<file path="config.mk">
export PLATFORM = asap7
export DESIGN_NAME = axis_switch_rrobin_pkt_flat
export DESIGN_NICKNAME = d
export VERILOG_FILES = /design/src/rtl/axis_switch_pkg.sv /design/src/rtl/axis_switch_rrobin_pkt_if.sv /design/src/rtl/axis_switch_master_arb.sv /design/src/rtl/axis_switch_rrobin_pkt.sv /design/src/flat_wrapper.sv
export SDC_FILE = /design/constraint.sdc
export NUM_CORES = 1
export LEC_CHECK = 0
export BUFFER_PORTS_ARGS = -buffer_cell BUFx2_ASAP7_75t_R
export CORE_MARGIN = 0.5
export CORE_UTILIZATION = 45
export CORNER = BC
export DETAILED_ROUTE_END_ITERATION = 12
export MAX_ROUTING_LAYER = M5
export PLACE_DENSITY_LB_ADDON = 0.25
export RECOVER_POWER = 25
export SETUP_SLACK_MARGIN = 10.0
export SLEW_MARGIN = 20
export SYNTH_ARGS = -nofsm -noshare
export SYNTH_HDL_FRONTEND = slang
export SYNTH_SLANG_ARGS = --single-unit
</file>
<file path="constraint.sdc">
# times in ps, capacitances in fF
create_clock -name aclk -period 360 [get_ports aclk]
set_input_delay 36 -clock aclk [delete_from_list [all_inputs] [get_ports aclk]]
set_output_delay 36 -clock aclk [all_outputs]
set_load 0.5 [all_outputs]
</file>
<file path="src/rtl/axis_switch_pkg.sv">
// Shared helpers for the packet-aware AXI-Stream crossbar: dest window decode and
// round-robin pick.
package axis_switch_pkg;

  localparam int unsigned MaxPorts = 32;
  localparam int unsigned IdxW     = $clog2(MaxPorts);

  typedef struct packed {
    logic            found;
    logic [IdxW-1:0] idx;
  } rr_pick_t;

  // True when dest falls inside master idx's window [lo, lo + rng].
  function automatic logic dest_match(input logic [31:0] dest, input int unsigned idx,
                                      input int unsigned base, input int unsigned stride,
                                      input int unsigned rng);
    logic [63:0] lo;
    lo = 64'(base) + 64'(idx) * 64'(stride);
    return (64'(dest) >= lo) && (64'(dest) <= lo + 64'(rng));
  endfunction

  // First set bit of req scanning ptr, ptr+1, ... modulo n.
  function automatic rr_pick_t rr_pick(input logic [MaxPorts-1:0] req, input int unsigned ptr,
                                       input int unsigned n);
    rr_pick_t    res;
    int unsigned pos;
    res = '0;
    for (int unsigned k = 0; k < MaxPorts; k++) begin
      pos = ptr + k;
      if (pos >= n) pos = pos - n;
      if (k < n && !res.found && req[pos[IdxW-1:0]]) begin
        res.found = 1'b1;
        res.idx   = pos[IdxW-1:0];
      end
    end
    return res;
  endfunction

endpackage

</file>
<file path="src/rtl/axis_switch_rrobin_pkt_if.sv">
// Bundle of N AXI-Stream lanes, flattened per field; master drives payload, slave drives ready.
interface axis_switch_rrobin_pkt_if #(
  parameter int unsigned N          = 2,
  parameter int unsigned DATA_WIDTH = 64,
  parameter int unsigned ID_WIDTH   = 1,
  parameter int unsigned DEST_WIDTH = 1
);
  logic [N-1:0]            valid;
  logic [N-1:0]            ready;
  logic [N*DATA_WIDTH-1:0] data;
  logic [N*DEST_WIDTH-1:0] dest;
  logic [N*ID_WIDTH-1:0]   id;
  logic [N-1:0]            last;

  modport master (output valid, data, dest, id, last, input ready);
  modport slave  (input valid, data, dest, id, last, output ready);
endinterface

</file>
<file path="src/rtl/axis_switch_master_arb.sv">
// Per-master round-robin arbiter with packet lock, feeding a 2-entry registered skid FIFO.
module axis_switch_master_arb
  import axis_switch_pkg::*;
#(
  parameter int unsigned NSLAVES    = 2,
  parameter int unsigned DATA_WIDTH = 64,
  parameter int unsigned ID_WIDTH   = 1,
  parameter int unsigned DEST_WIDTH = 1,
  parameter bit          HAS_LAST   = 1'b1
) (
  input  logic                          aclk,
  input  logic                          aresetn,
  input  logic [NSLAVES-1:0]            req,
  input  logic [NSLAVES*DATA_WIDTH-1:0] s_data,
  input  logic [NSLAVES*DEST_WIDTH-1:0] s_dest,
  input  logic [NSLAVES*ID_WIDTH-1:0]   s_id,
  input  logic [NSLAVES-1:0]            s_last,
  output logic [NSLAVES-1:0]            slv_ready,
  output logic                          m_valid,
  input  logic                          m_ready,
  output logic [DATA_WIDTH-1:0]         m_data,
  output logic [DEST_WIDTH-1:0]         m_dest,
  output logic [ID_WIDTH-1:0]           m_id,
  output logic                          m_last
);

  localparam int unsigned SlvW = (NSLAVES > 1) ? $clog2(NSLAVES) : 1;

  typedef struct packed {
    logic [DATA_WIDTH-1:0] data;
    logic [DEST_WIDTH-1:0] dest;
    logic [ID_WIDTH-1:0]   id;
    logic                  last;
  } entry_t;

  logic [SlvW-1:0] rr_ptr_q, rr_ptr_d, lock_slv_q, lock_slv_d, gnt_idx;
  logic            locked_q, locked_d;
  entry_t          head_q, head_d, tail_q, tail_d, push_entry;
  logic [1:0]      count_q, count_d;
  logic            gnt_any, full, push, pop;
  rr_pick_t        pick;

  always_comb begin
    pick = rr_pick(MaxPorts'(req), 32'(rr_ptr_q), NSLAVES);
    // A locked master only ever serves its packet owner, even if it goes idle.
    if (locked_q) begin
      gnt_idx = lock_slv_q;
      gnt_any = req[lock_slv_q];
    end else begin
      gnt_idx = SlvW'(pick.idx);
      gnt_any = pick.found;
    end
    full = (count_q == 2'd2);
    push = aresetn && gnt_any && !full;
    pop  = (count_q != 2'd0) && m_ready;

    slv_ready = '0;
    if (push) slv_ready[gnt_idx] = 1'b1;

    push_entry.data = s_data[gnt_idx*DATA_WIDTH +: DATA_WIDTH];
    push_entry.dest = s_dest[gnt_idx*DEST_WIDTH +: DEST_WIDTH];
    push_entry.id   = s_id[gnt_idx*ID_WIDTH +: ID_WIDTH];
    push_entry.last = s_last[gnt_idx];
  end

  always_comb begin
    rr_ptr_d   = rr_ptr_q;
    locked_d   = locked_q;
    lock_slv_d = lock_slv_q;
    head_d     = head_q;
    tail_d     = tail_q;
    count_d    = count_q;

    if (push) begin
      rr_ptr_d = (gnt_idx == SlvW'(NSLAVES - 1)) ? '0 : gnt_idx + 1'b1;
      if (HAS_LAST && !push_entry.last) begin
        locked_d   = 1'b1;
        lock_slv_d = gnt_idx;
      end else begin
        locked_d = 1'b0;
      end
    end

    // Push at count 2 cannot happen since ready is low when full.
    case ({push, pop})
      2'b10: begin
        if (count_q == 2'd0) head_d = push_entry;
        else                 tail_d = push_entry;
        count_d = count_q + 2'd1;
      end
      2'b01: begin
        head_d  = tail_q;
        count_d = count_q - 2'd1;
      end
      2'b11: begin
        if (count_q == 2'd1) begin
          head_d = push_entry;
        end else begin
          head_d = tail_q;
          tail_d = push_entry;
        end
      end
      default: ;
    endcase
  end

  always_ff @(posedge aclk) begin
    if (!aresetn) begin
      rr_ptr_q   <= '0;
      locked_q   <= 1'b0;
      lock_slv_q <= '0;
      head_q     <= '0;
      tail_q     <= '0;
      count_q    <= 2'd0;
    end else begin
      rr_ptr_q   <= rr_ptr_d;
      locked_q   <= locked_d;
      lock_slv_q <= lock_slv_d;
      head_q     <= head_d;
      tail_q     <= tail_d;
      count_q    <= count_d;
    end
  end

  assign m_valid = aresetn && (count_q != 2'd0);
  assign m_data  = head_q.data;
  assign m_dest  = head_q.dest;
  assign m_id    = head_q.id;
  assign m_last  = head_q.last;

endmodule

</file>
<file path="src/rtl/axis_switch_rrobin_pkt.sv">
// NSLAVES x NMASTERS packet-aware AXI-Stream crossbar: dest routing, per-master arbiters,
// and a saturating counter of discarded unroutable beats.
module axis_switch_rrobin_pkt
  import axis_switch_pkg::*;
#(
  parameter int unsigned NSLAVES       = 2,
  parameter int unsigned NMASTERS      = 2,
  parameter int unsigned DATA_WIDTH    = 64,
  parameter int unsigned ID_WIDTH      = 1,
  parameter int unsigned DEST_WIDTH    = 1,
  parameter bit          HAS_LAST      = 1'b1,
  parameter int unsigned DEST_BASE     = 0,
  parameter int unsigned DEST_STRIDE   = 1,
  parameter int unsigned DEST_RANGE    = 0,
  parameter bit          DROP_UNROUTED = 1'b1,
  parameter int unsigned CNT_WIDTH     = 16
) (
  input  logic                      aclk,
  input  logic                      aresetn,
  axis_switch_rrobin_pkt_if.slave   s,
  axis_switch_rrobin_pkt_if.master  m,
  output logic [CNT_WIDTH-1:0]      drop_cnt
);

  localparam int unsigned SumW  = $clog2(NSLAVES + 1);
  localparam int unsigned WideW = CNT_WIDTH + SumW;

  logic [NSLAVES-1:0]    hit, drop_ok;
  logic [NSLAVES-1:0]    req       [NMASTERS];
  logic [NSLAVES-1:0]    arb_ready [NMASTERS];
  logic [NMASTERS-1:0]   m_valid_w, m_last_w;
  logic [DATA_WIDTH-1:0] m_data_w  [NMASTERS];
  logic [DEST_WIDTH-1:0] m_dest_w  [NMASTERS];
  logic [ID_WIDTH-1:0]   m_id_w    [NMASTERS];
  logic [SumW-1:0]       n_drop;
  logic [WideW-1:0]      drop_wide;
  logic [CNT_WIDTH-1:0]  drop_cnt_q, drop_cnt_d;

  // Each slave requests only the lowest-indexed master whose window holds its dest.
  always_comb begin
    hit = '0;
    for (int unsigned i = 0; i < NMASTERS; i++) req[i] = '0;
    for (int unsigned j = 0; j < NSLAVES; j++) begin
      for (int unsigned i = 0; i < NMASTERS; i++) begin
        if (!hit[j] && (NMASTERS == 1 ||
            dest_match(32'(s.dest[j*DEST_WIDTH +: DEST_WIDTH]), i, DEST_BASE, DEST_STRIDE,
                       DEST_RANGE))) begin
          hit[j]    = 1'b1;
          req[i][j] = s.valid[j];
        end
      end
    end
  end

  for (genvar i = 0; i < NMASTERS; i++) begin : g_master
    axis_switch_master_arb #(
      .NSLAVES    (NSLAVES),
      .DATA_WIDTH (DATA_WIDTH),
      .ID_WIDTH   (ID_WIDTH),
      .DEST_WIDTH (DEST_WIDTH),
      .HAS_LAST   (HAS_LAST)
    ) u_arb (
      .aclk      (aclk),
      .aresetn   (aresetn),
      .req       (req[i]),
      .s_data    (s.data),
      .s_dest    (s.dest),
      .s_id      (s.id),
      .s_last    (s.last),
      .slv_ready (arb_ready[i]),
      .m_valid   (m_valid_w[i]),
      .m_ready   (m.ready[i]),
      .m_data    (m_data_w[i]),
      .m_dest    (m_dest_w[i]),
      .m_id      (m_id_w[i]),
      .m_last    (m_last_w[i])
    );
  end

  always_comb begin
    m.valid = m_valid_w;
    m.last  = m_last_w;
    m.data  = '0;
    m.dest  = '0;
    m.id    = '0;
    for (int unsigned i = 0; i < NMASTERS; i++) begin
      m.data[i*DATA_WIDTH +: DATA_WIDTH] = m_data_w[i];
      m.dest[i*DEST_WIDTH +: DEST_WIDTH] = m_dest_w[i];
      m.id[i*ID_WIDTH +: ID_WIDTH]       = m_id_w[i];
    end
  end

  always_comb begin
    drop_ok = '0;
    n_drop  = '0;
    s.ready = '0;
    for (int unsigned j = 0; j < NSLAVES; j++) begin
      if (DROP_UNROUTED && s.valid[j] && !hit[j]) begin
        drop_ok[j] = 1'b1;
        n_drop     = n_drop + 1'b1;
      end
      s.ready[j] = drop_ok[j];
      for (int unsigned i = 0; i < NMASTERS; i++) s.ready[j] = s.ready[j] | arb_ready[i][j];
      s.ready[j] = s.ready[j] & aresetn;
    end
    drop_wide  = WideW'(drop_cnt_q) + WideW'(n_drop);
    drop_cnt_d = (drop_wide > WideW'({CNT_WIDTH{1'b1}})) ? '1 : drop_wide[CNT_WIDTH-1:0];
  end

  always_ff @(posedge aclk) begin
    if (!aresetn) drop_cnt_q <= '0;
    else          drop_cnt_q <= drop_cnt_d;
  end

  assign drop_cnt = drop_cnt_q;

endmodule

</file>
<file path="src/flat_wrapper.sv">
// flat-port wrapper written by rule: the top's interface ports become plain ports
module axis_switch_rrobin_pkt_flat import axis_switch_pkg::*;
#(
  parameter int unsigned NSLAVES       = 2,
  parameter int unsigned NMASTERS      = 2,
  parameter int unsigned DATA_WIDTH    = 64,
  parameter int unsigned ID_WIDTH      = 1,
  parameter int unsigned DEST_WIDTH    = 1,
  parameter bit          HAS_LAST      = 1'b1,
  parameter int unsigned DEST_BASE     = 0,
  parameter int unsigned DEST_STRIDE   = 1,
  parameter int unsigned DEST_RANGE    = 0,
  parameter bit          DROP_UNROUTED = 1'b1,
  parameter int unsigned CNT_WIDTH     = 16
)
  (aclk, aresetn, drop_cnt, s_valid, s_data, s_dest, s_id, s_last, s_ready, m_valid, m_data, m_dest, m_id, m_last, m_ready);
  axis_switch_rrobin_pkt_if #(.DATA_WIDTH(DATA_WIDTH), .ID_WIDTH(ID_WIDTH), .DEST_WIDTH(DEST_WIDTH)) s_i ();
  axis_switch_rrobin_pkt_if #(.DATA_WIDTH(DATA_WIDTH), .ID_WIDTH(ID_WIDTH), .DEST_WIDTH(DEST_WIDTH)) m_i ();
  input  logic aclk;
  input  logic aresetn;
  output logic [CNT_WIDTH-1:0] drop_cnt;
  input wire logic [$bits(s_i.valid)-1:0] s_valid;
  input wire logic [$bits(s_i.data)-1:0] s_data;
  input wire logic [$bits(s_i.dest)-1:0] s_dest;
  input wire logic [$bits(s_i.id)-1:0] s_id;
  input wire logic [$bits(s_i.last)-1:0] s_last;
  output wire logic [$bits(s_i.ready)-1:0] s_ready;
  output wire logic [$bits(m_i.valid)-1:0] m_valid;
  output wire logic [$bits(m_i.data)-1:0] m_data;
  output wire logic [$bits(m_i.dest)-1:0] m_dest;
  output wire logic [$bits(m_i.id)-1:0] m_id;
  output wire logic [$bits(m_i.last)-1:0] m_last;
  input wire logic [$bits(m_i.ready)-1:0] m_ready;
  assign s_i.valid = s_valid;
  assign s_i.data = s_data;
  assign s_i.dest = s_dest;
  assign s_i.id = s_id;
  assign s_i.last = s_last;
  assign s_ready = s_i.ready;
  assign m_valid = m_i.valid;
  assign m_data = m_i.data;
  assign m_dest = m_i.dest;
  assign m_id = m_i.id;
  assign m_last = m_i.last;
  assign m_i.ready = m_ready;
  axis_switch_rrobin_pkt #(.NSLAVES(NSLAVES), .NMASTERS(NMASTERS), .DATA_WIDTH(DATA_WIDTH), .ID_WIDTH(ID_WIDTH), .DEST_WIDTH(DEST_WIDTH), .HAS_LAST(HAS_LAST), .DEST_BASE(DEST_BASE), .DEST_STRIDE(DEST_STRIDE), .DEST_RANGE(DEST_RANGE), .DROP_UNROUTED(DROP_UNROUTED), .CNT_WIDTH(CNT_WIDTH)) u_core (.aclk(aclk), .aresetn(aresetn), .s(s_i), .m(m_i), .drop_cnt(drop_cnt));
endmodule
</file>
# Yosys cells after proc, flatten, opt, wreduce, memory -nomap -nowiden
# Cells that the tools add are included.
[totals]
reg_bits = 294
in_bits = 140
output_inout_bits = 154
wordCells = 193
[classes]
addsub = 14
n_lt_le_gt_ge = 19
n_eq_ne = 16
shifts = 6
n_mux = 65
bitwise_logic = 8
reduce_logical = 40
[ops]
columns = ["op", "count"]
rows = [
  ["$mux W67", 8],
  ["$pmux W67 S3", 2],
  ["$pmux W67 S2", 2],
  ["$shiftx A128 B8 Y64", 2],
  ["$mux W1", 33],
  ["$lt A5 B6 Y1 const B", 4],
  ["$mux W6", 4],
  ["$bmux W1 S5", 4],
  ["$mux W5", 4],
  ["$gt A18 B16 Y1 const B", 1],
  ["$add A16 B2 Y17", 1],
  ["$logic_and A1 B1 Y1", 16],
  ["$mux W16", 1],
  ["$eq A2 B2 Y1 const B", 6],
  ["$ne A2 B2 Y1 const B", 6],
  ["$reduce_bool A2 Y1", 6],
  ["$eq A2 B1 Y1 const B", 4],
  ["$logic_not A1 Y1", 8],
  ["$lt A1 B2 Y1 const B", 4],
  ["$pmux W2 S2", 2],
  ["$reduce_and A2 Y1", 4],
  ["$shiftx A2 B2 Y1", 4],
  ["$add A2 B1 Y2 const B", 3],
  ["$mux W2", 3],
  ["other kinds (16)", 36],
]

# Depth between registers and ports, before layout
# Gate-level depths: netlist of the first run.
[logic_depth]
depth_word = 19
depth_mapped = 9
mapped_depth_nobuf = 6

# Cells and area by module
# From an unflattened synthesis of the first run, not the netlist that was laid out.
[unflattened]
cells_unflattened = 1779
hier_area_um2 = 211.279
[modules_own_cells]
columns = ["mod", "n_inst", "cells_each", "area_per_inst_um2", "seq_area_each_um2"]
rows = [
  ["axis_switch_master_arb", 2, 877, 104.641, 40.532],
  ["axis_switch_rrobin_pkt", 1, 25, 1.997, 0.000],
]

# Worst setup path before layout of the first run
# OpenSTA, ideal clock, no wires.
[synth_timing]
path_kind = "input to register"
start = "in s_valid[1]"
end = "reg u_core.g_master[1].u_arb.tail_q[47] (netlist name)"
setup_ps = 15.2
arrival_ps = 205.3
required_ps = 344.8
path_slack_ps = 139.5
path_stages = 9
path_buffers = 4
cell_sequence = "BUFx4f > AND2x4 > AOI211x1 > OR4x1 > BUFx2 > BUFx3 > BUFx4f > NAND2x1 > OA211x2"
[synth_between]
elab_chain_len = 13
elab_cells_between_ends = 25
classes_between = "eq/ne (4); shift (1); mux (14); reduce/logical (6)"
[synth_rtl]
columns = ["element", "line_no", "source"]
rows = [
  ["start, declared", "flat_wrapper.sv:22", "input wire logic [$bits(s_i.valid)-1:0] s_valid;"],
  ["$mux W1 *", "axis_switch_rrobin_pkt.sv:45", "if (!hit[j] && (NMASTERS == 1 ||"],
  ["branches (longest 12 deep; another with $shiftx A128 B8 Y64)", "-", ""],
  ["end signal, assigned", "axis_switch_master_arb.sv:120", "tail_q <= tail_d;"],
  ["end, declared", "axis_switch_master_arb.sv:38", "entry_t head_q, head_d, tail_q, tail_d, push_entry;"],
]
# Mark *: on every way between the ends. The select of a mux whose other input is x is not followed.
# A chain may end at the register's enable or synchronous reset.

# Worst setup path after layout of the first run
[layout_timing]
start = "reg u_core.g_master[0].u_arb.lock_slv_q"
end = "out s_ready[1]"
[layout_between]
elab_chain_len = 9
elab_cells_between_ends = 15
classes_between = "order compare (2); mux (7); bitwise (3); reduce/logical (3)"
[layout_rtl]
columns = ["element", "line_no", "source"]
rows = [
  ["start, declared", "axis_switch_master_arb.sv:36", "logic [SlvW-1:0] rr_ptr_q, rr_ptr_d, lock_slv_q, lock_slv_d, gnt_idx;"],
  ["start signal, assigned", "axis_switch_master_arb.sv:118", "lock_slv_q <= lock_slv_d;"],
  ["$mux W1, on equally long branches", "axis_switch_master_arb.sv:46, axis_switch_master_arb.sv:48", ""],
  ["$lt A1 B2 Y1 (implied by the code) (tied with other cells)", "axis_switch_master_arb.sv:58", "if (push) slv_ready[gnt_idx] = 1'b1;"],
  ["$logic_and A1 B1 Y1 (implied by the code) / $mux W1 (equally long branches)", "axis_switch_master_arb.sv:58, axis_switch_master_arb.sv:46", ""],
  ["$mux W1 (implied by the code) / $logic_and A1 B1 Y1 (equally long branches)", "axis_switch_master_arb.sv:58, axis_switch_master_arb.sv:54", ""],
  ["$demux W1 S1 / $logic_and A1 B1 Y1 (equally long branches)", "axis_switch_master_arb.sv:58, axis_switch_master_arb.sv:54", ""],
  ["$mux W2 *", "axis_switch_master_arb.sv:58", ""],
  ["$or A1 B1 Y1 * (2 in a row)", "axis_switch_rrobin_pkt.sv:103", "for (int unsigned i = 0; i < NMASTERS; i++) s.ready[j] = s.ready[j] | arb_ready[i][j];"],
  ["$and A1 B1 Y1 *", "axis_switch_rrobin_pkt.sv:104", "s.ready[j] = s.ready[j] & aresetn;"],
  ["end, declared", "flat_wrapper.sv:27", "output wire logic [$bits(s_i.ready)-1:0] s_ready;"],
]
# Mark *: on every way between the ends. The rest lies on a longest branch, timed or not. The select of a mux whose other input is x is not followed.

==> results.txt, run 1 <==
Crit-path cells - OR2x4 > BUFx4f > OAI21x1 > BUFx4f > NAND2x1 > NAND2x1 > BUFx2
Number of nets still failing antenna checks after routing - 0
HP Class - primary input to flip-flop
Pins Over Slew Limit - 0
Final setup viols - 0
Post-synth top flop - DFFHQNx1
M3 usage - 0.223
Async SR Flop Fraction - 0
Reg clk slew, reported paths - 13 ps
Commonest non-fill, non-tap cell in the layout - BUFx2
P per Cell Area - 12700 nW/um^2
Share of post-route cells with drive strength above 1 - 0.378
Final Hold Vio Count - 0
Buf+Inv Stages, Crit Path - 3
Row count - 78
Main combinational cell family by area after synthesis - compound AO/OA/AOI/OAI gates
Via count - 16.3k
Slew @ Worst Pin - 275 ps
CTS Sinks - 278
Dpl cells - 2003
Area share of fa/ha/maj cells after synthesis - 0
Outcome - finished clean
Total CTS buffers - 34
Largest net degree at the start of global routing - 73
Post-synthesis simple-gate area fraction - 0.226
Fmax - 3.03 GHz
Delay-heaviest family, CP - buffers and inverters
Max_slew headroom - 0.141
Total GRT Usage - 0.155
Chip width - 22.3 um
CP max FO - 43
Leakage - 158 nW
GRT M2 Usage - 0.292
RSZ-0062 raised after global routing - no
Clock Path Buffers - 3
Worst setup margin - 30.4 ps
Drt wl/cell - 2.35 um
#FFs+latches synth - 278
CP Launch Type - flip-flop
Power Total - 2.96 mW
WP data required - 324 ps
Overall die height - 22.3 um
DP Area - 219 sq um
First-iteration detailed-routing DRC count - 434
CTS tree - built
Post-synth cell types - 31
Via density - 7.63
Clock network latency to the later pin of the worst-skew pair - 72 ps
CP endpoint kind - output port
Max_cap viols - 0
Grt ovf - 0
Final WL - 5030 um
Residual DRC - 0
PortBufs - 277
First-pass GRT wire length - 7720 um
Final nets - 2099
Vias in the first global route - 15.0k
Syn Inst Count - 1702
Effective utilization at floorplan - 0.456
Pre-CTS WS - 50.4 ps
Fin area - 233 sq um
Fraction of the mapped netlist area in compound gates - 0.261
Post-synthesis sequential area ratio - 0.398
RePlAce Congestion - 0.627
Min Hold Slack - 4.57 ps
Area grow syn2layout - 14.5%
H-tree levels - 2
Commonest non-fill, non-tap cells in the layout - BUFx2 (364), DFFHQNx1 (278), INVx1 (220)
GR peak layer - M2
Syn Area/Cell - 0.120 sq um
Clk_skew - 4.00 ps
Fillers - 2387
IO Pins - 294
Final min period - 330 ps
CP arrival - 294 ps
Slowest stage delay, CP - 45 ps
Xor and xnor fraction of the mapped netlist area - 0
# diodes - 0
Area of the core - 447 sq um
Period utilization - 0.916
CP max-delay cell - DFFHQNx1
Synth Warn # - 1
Root Buffer - BUFx4
VDD IR max - 5010 uV
Die area - 496 sq um
Final non-filler cell total - 2139
Crit Path Category - flip-flop to output port
First drt pass iteration count - 4
Setup_tns - 0 ps
Final design utilization - 0.522
Post-DP HPWL - 3320 um
M4 usage - 0.0349
Post-synthesis cell area - 204 sq um
## cell type report
| cell class | instances | area [sq um] | area share |
|---|---|---|---|
| tie | 16 | 0.700 | 0.00300 |
| tap | 156 | 4.55 | 0.0195 |
| inverter | 221 | 9.68 | 0.0415 |
| multi-input combinational | 1024 | 99.2 | 0.426 |
| clock buffer | 58 | 8.38 | 0.0360 |
| sequential | 278 | 81.1 | 0.348 |
| timing repair buffer | 384 | 29.4 | 0.126 |
| clock inverter | 2 | 0.146 | 0.000625 |
## tightest hold or removal path, stage by stage
cell,delay (ps)
BUFx2,10
BUFx2,13
AO21x1,15
AO21x1,14
## kinds of logic (layout without fill, tap and decap cells)
group	Yosys count	in the layout
flops	278	278
simple gates	519	519
compound gates	505	505
buf+inv	399	665
other cells	1	16
## power by group
part	leakage [nW]	switching (mW)	total (mW)	internal, mW
sequential	45.6	0.0301	1.32	1.29
combinational	105	0.305	0.643	0.339
clock	7.08	0.429	1.00	0.572
## flip-flops by register name (all words and copies together) (netlist names)
name / flops
u_core.g_master.u_arb.m_id: 2
u_core.g_master.u_arb.m_last: 2
u_core.g_master.u_arb.m_dest: 2
u_core.g_master.u_arb.lock_slv_q: 2
u_core.g_master.u_arb.m_data: 128
u_core.g_master.u_arb.count_q: 4
u_core.g_master.u_arb.tail_q: 134
u_core.g_master.u_arb.locked_q: 2
u_core.g_master.u_arb.rr_ptr_q: 2
## metal layers
metal  vias to the layer above  wire length [um]  share of wire
M6                           0                 0              0
M5                           0               217          0.043
M2                        8724              2060           0.41
M1                        6310                 -              -
M3                        1049              2250           0.45
M7                           -                 0              0
M4                         238               507           0.10
## final timing paths
kind                                       start                                  end  slack (ps)  depth (start not counted)
max reg2reg  u_core.g_master[1].u_arb.lock_slv_q  u_core.g_master[1].u_arb.m_data[36]          45                          7
max          u_core.g_master[0].u_arb.lock_slv_q                           s_ready[1]          30                          7
min reg2reg   u_core.g_master[1].u_arb.tail_q[2]   u_core.g_master[1].u_arb.tail_q[2]          39                          1
min                                  s_data[108]  u_core.g_master[0].u_arb.tail_q[47]           5                          4
## repair_timing
action                     in CTS  in global routing
hold buffers                   71                  5
gates resized for setup         3                  2
pin swaps                       0                  0
hold endpoints to repair      130                  5
gates cloned                    0                  0
setup buffers                   0                  0
setup endpoints to repair       1                  1
## Yosys cell counts (all sizes together) (5+ instances only)
cell | count | area share
AND2 | 16 | 0.0074
OR3 | 5 | 0.0021
AO21 | 209 | 0.090
AND3 | 143 | 0.062
OR2 | 134 | 0.058
DFFHQN | 278 | 0.40
OA211 | 140 | 0.080
NAND2 | 210 | 0.090
INV | 221 | 0.048
AOI21 | 5 | 0.0029
OAI21 | 5 | 0.0029
OA21 | 6 | 0.0030
AO32 | 135 | 0.077
BUF | 178 | 0.068
No activity file was read; power rests on OpenSTA's default activity.
==> run 2: changes to the inputs <==
--- a/config.mk
+++ b/config.mk
@@ -5,8 +5,9 @@
 export SDC_FILE = /design/constraint.sdc
 export NUM_CORES = 1
 export LEC_CHECK = 0
+export ABC_AREA = 1
 export BUFFER_PORTS_ARGS = -buffer_cell BUFx2_ASAP7_75t_R
-export CORE_MARGIN = 0.5
+export CORE_MARGIN = 1
 export CORE_UTILIZATION = 45
 export CORNER = BC
 export DETAILED_ROUTE_END_ITERATION = 12
==> run 2 against run 1 <==
Clock skew increased by 2.1 ps. Count of clock-buffer cells in the layout decreased by 32. Core utilization decreased by 0.70 points. Final cell count increased by 16%. Die area increased by 30%. Worst setup slack improved by 15 ps. Wire length increased by 18%. Critical endpoint unchanged. Synthesized cell count increased by 18%.
==> results.txt, run 2 <==
HP Class - primary input to flip-flop
Residual DRC - 0 (unchanged)
Fmax - 3.18 GHz (+4.9%)
Total CTS buffers - 17 (-50%)
Power Total - 3.04 mW (+2.6%)
RePlAce Congestion - 0.602 (-4.1%)
Leakage - 159 nW (+0.84%)
Async SR Flop Fraction - 0 (unchanged)
Grt ovf - 0 (unchanged)
Slowest stage delay, CP - 49 ps (+3 ps)
CTS tree - built
Final nets - 2435 (+16%)
First drt pass iteration count - 4 (unchanged)
Dpl cells - 2357 (+18%)
Effective utilization at floorplan - 0.454 (-0.00128)
Area grow syn2layout - 13.3%
CP Launch Type - flip-flop
Total GRT Usage - 0.143 (-0.0117)
First-pass GRT wire length - 9120 um (+18%)
Largest net degree at the start of global routing - 82 (+12%)
Chip width - 25.4 um (+14%)
Max_cap viols - 0 (unchanged)
Reg clk slew, reported paths - 20 ps (+7 ps)
Final setup viols - 0 (unchanged)
Share of the synthesized area in the top cell type - 0.329 (-0.0695)
Syn Area/Cell - 0.123 sq um (+2.6%)
CP endpoint kind - output port
M3 usage - 0.215 (-0.00798)
M4 usage - 0.0243 (-0.0106)
Number of nets still failing antenna checks after routing - 0 (unchanged)
#FFs+latches synth - 278 (unchanged)
Post-synthesis cell area - 247 sq um (+21%)
Post-DP HPWL - 4340 um (+31%)
Final WL - 5940 um (+18%)
Crit Path Category - flip-flop to output port
Max reg flops - 134 (unchanged)
WP data required - 324 ps (about the same)
Final Hold Vio Count - 0 (unchanged)
Worst reg2reg path depth - 7 (unchanged)
Max_slew headroom - 0.440 (+0.299)
Vias in the first global route - 16.9k (+12%)
Syn Inst Count - 2010 (+18%)
Synth Warn # - 1 (unchanged)
Via count - 18.1k (+11%)
CTS Sinks - 278 (unchanged)
Clk_skew - 6.14 ps (+2.13 ps)
Crit-path cells - NOR2x1 > NOR2x2 > NAND2x1 > NAND2x2 > OR3x1 > OAI21x1 > BUFx2
Clock Path Buffers - 3 (unchanged)
CP max-delay cell - DFFHQNx1
CP max FO - 19 (-56%)
RSZ-0062 raised after global routing - no
Via density - 7.31 (-4.2%)
Hold-critical path depth - 5 (+1)
# diodes - 0 (unchanged)
Post-synth top flop - DFFHQNx1
CP arrival - 278 ps (-15 ps)
Clock network latency to the later pin of the worst-skew pair - 66 ps (-6 ps)
Post-synthesis sequential area ratio - 0.329 (-0.0695)
Row count - 86 (+10%)
Final non-filler cell total - 2476 (+16%)
First-iteration detailed-routing DRC count - 181 (-58%)
Postcts setup bufs - 0 (unchanged)
Top post-synthesis cells by area - DFFHQNx1 (33%), AOI21x1 (19%), OAI21x1 (13%)
Overall die height - 25.4 um (+14%)
Period utilization - 0.872 (-0.0430)
VDD IR max - 4380 uV (-13%)
Commonest non-fill, non-tap cells in the layout - AOI21x1 (410), BUFx2 (368), OAI21x1 (278), DFFHQNx1 (278), INVx1 (277)
Die area - 646 sq um (+30%)
Final min period - 314 ps (-15.5 ps)
Root Buffer - BUFx8
Pins Over Slew Limit - 0 (unchanged)
IO Pins - 294 (unchanged)
Area of the core - 543 sq um (+21%)
Synth top cells by count - AOI21x1 (410), DFFHQNx1 (278), INVx1 (278), OAI21x1 (278), BUFx2 (148)
Post-synth cell types - 26 (-16%)
Count leader, synth - AOI21x1
Drt wl/cell - 2.40 um (+2.0%)
Slew @ Worst Pin - 179 ps (-95.8 ps)
Outcome - finished clean
PortBufs - 277 (unchanged)
Most flop-heavy register - u_core.g_master.u_arb.tail_q
P per Cell Area - 10900 nW/um^2 (-14%)
H-tree levels - 1 (-1)
GRT M2 Usage - 0.274 (-0.0175)
Largest area contributor in the netlist - DFFHQNx1
Setup_tns - 0 ps (unchanged)
Commonest non-fill, non-tap cell in the layout - AOI21x1
GR peak layer - M2
Share of post-route cells with drive strength above 1 - 0.277 (-0.101)
==> run 2: cell count changes in the layout (fill, tap and decap cells not counted), sizes merged, moves of 135 or more <==
cell	delta
AO32	-135
NOR2	+135
AND3	-141
OAI21	+273
AOI21	+405
OA211	-140
AO21	-140
==> run 2: area by class of cell <==
type | count | area, sq um
Inverter | 281 | 12.4
Tie cell | 16 | 0.700
Multi-Input combinational cell | 1262 | 139
Timing Repair Buffer | 439 | 34.7
Sequential cell | 278 | 81.1
Clock inverter | 2 | 0.146
Clock buffer | 26 | 6.60
Fill cell | 2837 | 263
Tap cell | 172 | 5.02
==> run 2: what timing repair did <==
item | 4_1_cts | 5_1_grt
hold endpoints to repair | 151 | 2
resized for setup | 0 | 0
hold buffers | 90 | 1
==> run 2: stage by stage <==
step,cell area (sq um),hold slack [ps],utilization,setup slack (ps)
2_1_floorplan,247,35.2,-,141
3_3_place_gp,266,36.3,0.490,95.0
3_5_place_dp,266,36.6,0.490,92.8
4_1_cts,279,0.0141,0.515,47.5
5_1_grt,279,0.315,0.515,34.7
6_report,279,0.544,0.515,45.9
==> run 2: metal layers <==
metal / wire length, um / part of all wire / up-vias
M1: - / - / 7049
M2: 2460 / 0.41 / 9895
M3: 2780 / 0.47 / 962
M4: 527 / 0.089 / 195
M5: 174 / 0.029 / 0
M6: 0 / 0 / 0
M7: 0 / 0 / -
==> run 2: kinds of logic (layout without fill, tap and decap cells) <==
group,Yosys count,after routing,share of synthesized area
other cells,1,16,0.000177
flops,278,278,0.329
simple gates,431,431,0.181
buf+inv,469,748,0.110
compound gates,831,831,0.381
==> run 2: power by group <==
| group | total, mW | switching, mW | internal (mW) |
|---|---|---|---|
| Sequential | 1.31 | 0.0271 | 1.28 |
| Combinational | 0.795 | 0.499 | 0.295 |
| Clock | 0.937 | 0.425 | 0.511 |
| Total | 3.04 | 0.952 | 2.09 |
==> run 2: worst paths after layout <==
path,from,slack (ps),end
min reg2reg,u_core.g_master[1].u_arb.tail_q[0],37,u_core.g_master[1].u_arb.tail_q[0]
max reg2reg,u_core.g_master[0].u_arb.locked_q,86,u_core.g_master[0].u_arb.tail_q[17]
min,s_data[110],0.5,u_core.g_master[1].u_arb.m_data[46]
max,u_core.g_master[1].u_arb.locked_q,46,s_ready[1]
==> run 2: worst max-delay path: cells and delay by family, from the launching register on <==
kind                   cells  cell delay (ps)
AND/OR/NAND/NOR            5              137
flip-flops                 1               49
buffers and inverters      1               15
AO/OA/AOI/OAI              1                8
==> run 3: changes to the inputs <==
--- a/config.mk
+++ b/config.mk
@@ -5,7 +5,6 @@
 export SDC_FILE = /design/constraint.sdc
 export NUM_CORES = 1
 export LEC_CHECK = 0
-export ABC_AREA = 1
 export BUFFER_PORTS_ARGS = -buffer_cell BUFx2_ASAP7_75t_R
 export CORE_MARGIN = 1
 export CORE_UTILIZATION = 45
==> run 3 against run 2 <==
Wire length shrank 13%. Sequential share of layout area grew 5.7 points. Core utilization increased by 0.81 points. Maximum frequency down 4.4%. Hold slack gained 5.5 ps. Global-route usage grew 0.44 points. First-iteration DRC count grew to 2.9 times the previous value. Clock power up 8%. Final cell count shrank 14%. Largest power group unchanged.
==> results.txt, run 3 (same netlist as run 1, synthesis figures left out) <==
Fmax - 3.04 GHz (-4.4%)
Final non-filler cell total - 2140 (-14%)
HP Class - primary input to flip-flop
CP endpoint kind - output port
Root Buffer - BUFx4
Die area - 542 sq um (-16%)
DR WL M3 - 2450 um (-12%)
Share of post-route cells with drive strength above 1 - 0.378 (+0.101)
RSZ-0062 raised after global routing - no
Clock Path Buffers - 3 (unchanged)
Min Hold Slack - 6.04 ps (+5.50 ps)
First-pass GRT wire length - 7880 um (-14%)
CTS tree - built
H-tree levels - 2 (+1)
Clock network latency to the later pin of the worst-skew pair - 71 ps (+5 ps)
Crit Path Category - flip-flop to output port
Final WL - 5200 um (-13%)
RePlAce Congestion - 0.611 (+1.5%)
PortBufs - 277 (unchanged)
Fin area - 234 sq um (-16%)
Clk_skew - 4.45 ps (-1.69 ps)
First drt pass iteration count - 4 (unchanged)
Largest net degree at the start of global routing - 155 (+89%)
VDD IR max - 4430 uV (+1.3%)
Commonest non-fill, non-tap cells in the layout - BUFx2 (356), DFFHQNx1 (278), INVx1 (220)
CTS Sinks - 278 (unchanged)
M3 usage - 0.225 (+0.00959)
IO Pins - 294 (unchanged)
Post-DP HPWL - 3460 um (-20%)
Pins Over Slew Limit - 0 (unchanged)
Final Hold Vio Count - 0 (unchanged)
GR peak layer - M2
Pre-CTS WS - 76.7 ps (-16.1 ps)
Setup_tns - 0 ps (unchanged)
Length of routed M4 wiring - 499 um (-5.3%)
CP arrival - 293 ps (+14 ps)
Slew @ Worst Pin - 270 ps (+90.7 ps)
Effective utilization at floorplan - 0.456 (+0.00128)
Final min period - 329 ps (+14.5 ps)
P per Cell Area - 12700 nW/um^2 (+17%)
Outcome - finished clean
Area grow syn2layout - 14.8%
CP Launch Type - flip-flop
Overall die height - 23.3 um (-8.4%)
Multi-input logic area - 99.2 sq um (-29%)
Commonest non-fill, non-tap cell in the layout - BUFx2
Final setup viols - 0 (unchanged)
Via count - 16.1k (-11%)
GRT M2 Usage - 0.264 (-0.00986)
# diodes - 0 (unchanged)
Final nets - 2101 (-14%)
First-iteration detailed-routing DRC count - 523 (+190%)
WP data required - 324 ps (about the same)
M4 usage - 0.0275 (+0.00324)
Row count - 78 (-9.3%)
Number of nets still failing antenna checks after routing - 0 (unchanged)
Total GRT Usage - 0.147 (+0.00440)
M2 wire length - 2010 um (-18%)
Leakage - 158 nW (-0.47%)
Residual DRC - 0 (unchanged)
Max_slew headroom - 0.157 (-0.283)
Worst setup margin - 31.4 ps (-14.5 ps)
Vias in the first global route - 14.8k (-12%)
Max_cap viols - 0 (unchanged)
DP Area - 220 sq um (-17%)
CP max FO - 33 (+14)
Dpl cells - 2009 (-15%)
Drt wl/cell - 2.43 um (+1.2%)
Grt ovf - 0 (unchanged)
Via density - 7.54 (+3.2%)
Fillers - 2360 (-17%)
Max reg flops - 134 (unchanged)
Reg clk slew, reported paths - 13 ps (-7 ps)
Most flop-heavy register - u_core.g_master.u_arb.tail_q
Period utilization - 0.913 (+0.0402)
Reg area - 81.1 sq um (unchanged)
Area of the core - 447 sq um (-18%)
Total CTS buffers - 34 (+17)
Chip width - 23.3 um (-8.4%)
-- run 3: per-layer routing --
| layer | up-vias | part of all wire |
|---|---|---|
| M7 | - | 0 |
| M6 | 0 | 0 |
| M5 | 0 | 0.047 |
| M4 | 222 | 0.096 |
| M3 | 1051 | 0.47 |
| M2 | 8557 | 0.39 |
| M1 | 6312 | - |
-- run 3: final cells by class --
| type | count | share of cell area |
|---|---|---|
| sequential | 278 | 0.347 |
| clock buffer | 58 | 0.0366 |
| tap | 156 | 0.0195 |
| inverter | 221 | 0.0414 |
| clock inverter | 1 | 0.000312 |
| timing repair buffer | 386 | 0.128 |
| tie | 16 | 0.00300 |
| multi-input combinational | 1024 | 0.425 |
-- run 3: final timing paths --
| check | cells after the start | to | from | slack [ps] |
|---|---|---|---|---|
| worst max-delay path | 7 | s_ready[1] | u_core.g_master[0].u_arb.lock_slv_q | 31 |
| worst min-delay path | 4 | u_core.g_master[0].u_arb.tail_q[57] | s_data[118] | 6 |
| worst max register to register | 6 | u_core.g_master[1].u_arb.tail_q[37] | u_core.g_master[1].u_arb.lock_slv_q | 52 |
| worst min register to register | 1 | u_core.g_master[1].u_arb.tail_q[2] | u_core.g_master[1].u_arb.tail_q[2] | 39 |
-- run 3: timing repair --
action | 4_1_cts | 5_1_grt
setup endpoints to repair | 0 | 1
endpoints found under the hold margin | 117 | 1
gates resized for setup | 0 | 1
hold buffers | 71 | 1
setup buffers | 0 | 0
-- run 3: worst max-delay path, stage by stage, from the launching register on --
cell	delay (ps)
DFFHQNx1	45
OR2x2	37
BUFx4f	34
OAI21x1	15
BUFx3	36
NAND2x1	24
NAND2x1	8
BUFx2	15
-- run 3: metrics by stage --
| step | power, mW | utilization |
|---|---|---|
| 2_1_floorplan | 1.83 | - |
| 3_3_place_gp | 1.97 | 0.492 |
| 3_5_place_dp | 1.98 | 0.492 |
| 4_1_cts | 2.98 | 0.523 |
| 5_1_grt | 3.06 | 0.523 |
| 6_report | 2.97 | 0.523 |
-- run 3: power by group --
part | switching [mW] | internal, mW
registers | 0.0300 | 1.29
clock network | 0.429 | 0.583
logic | 0.307 | 0.336
total | 0.767 | 2.21
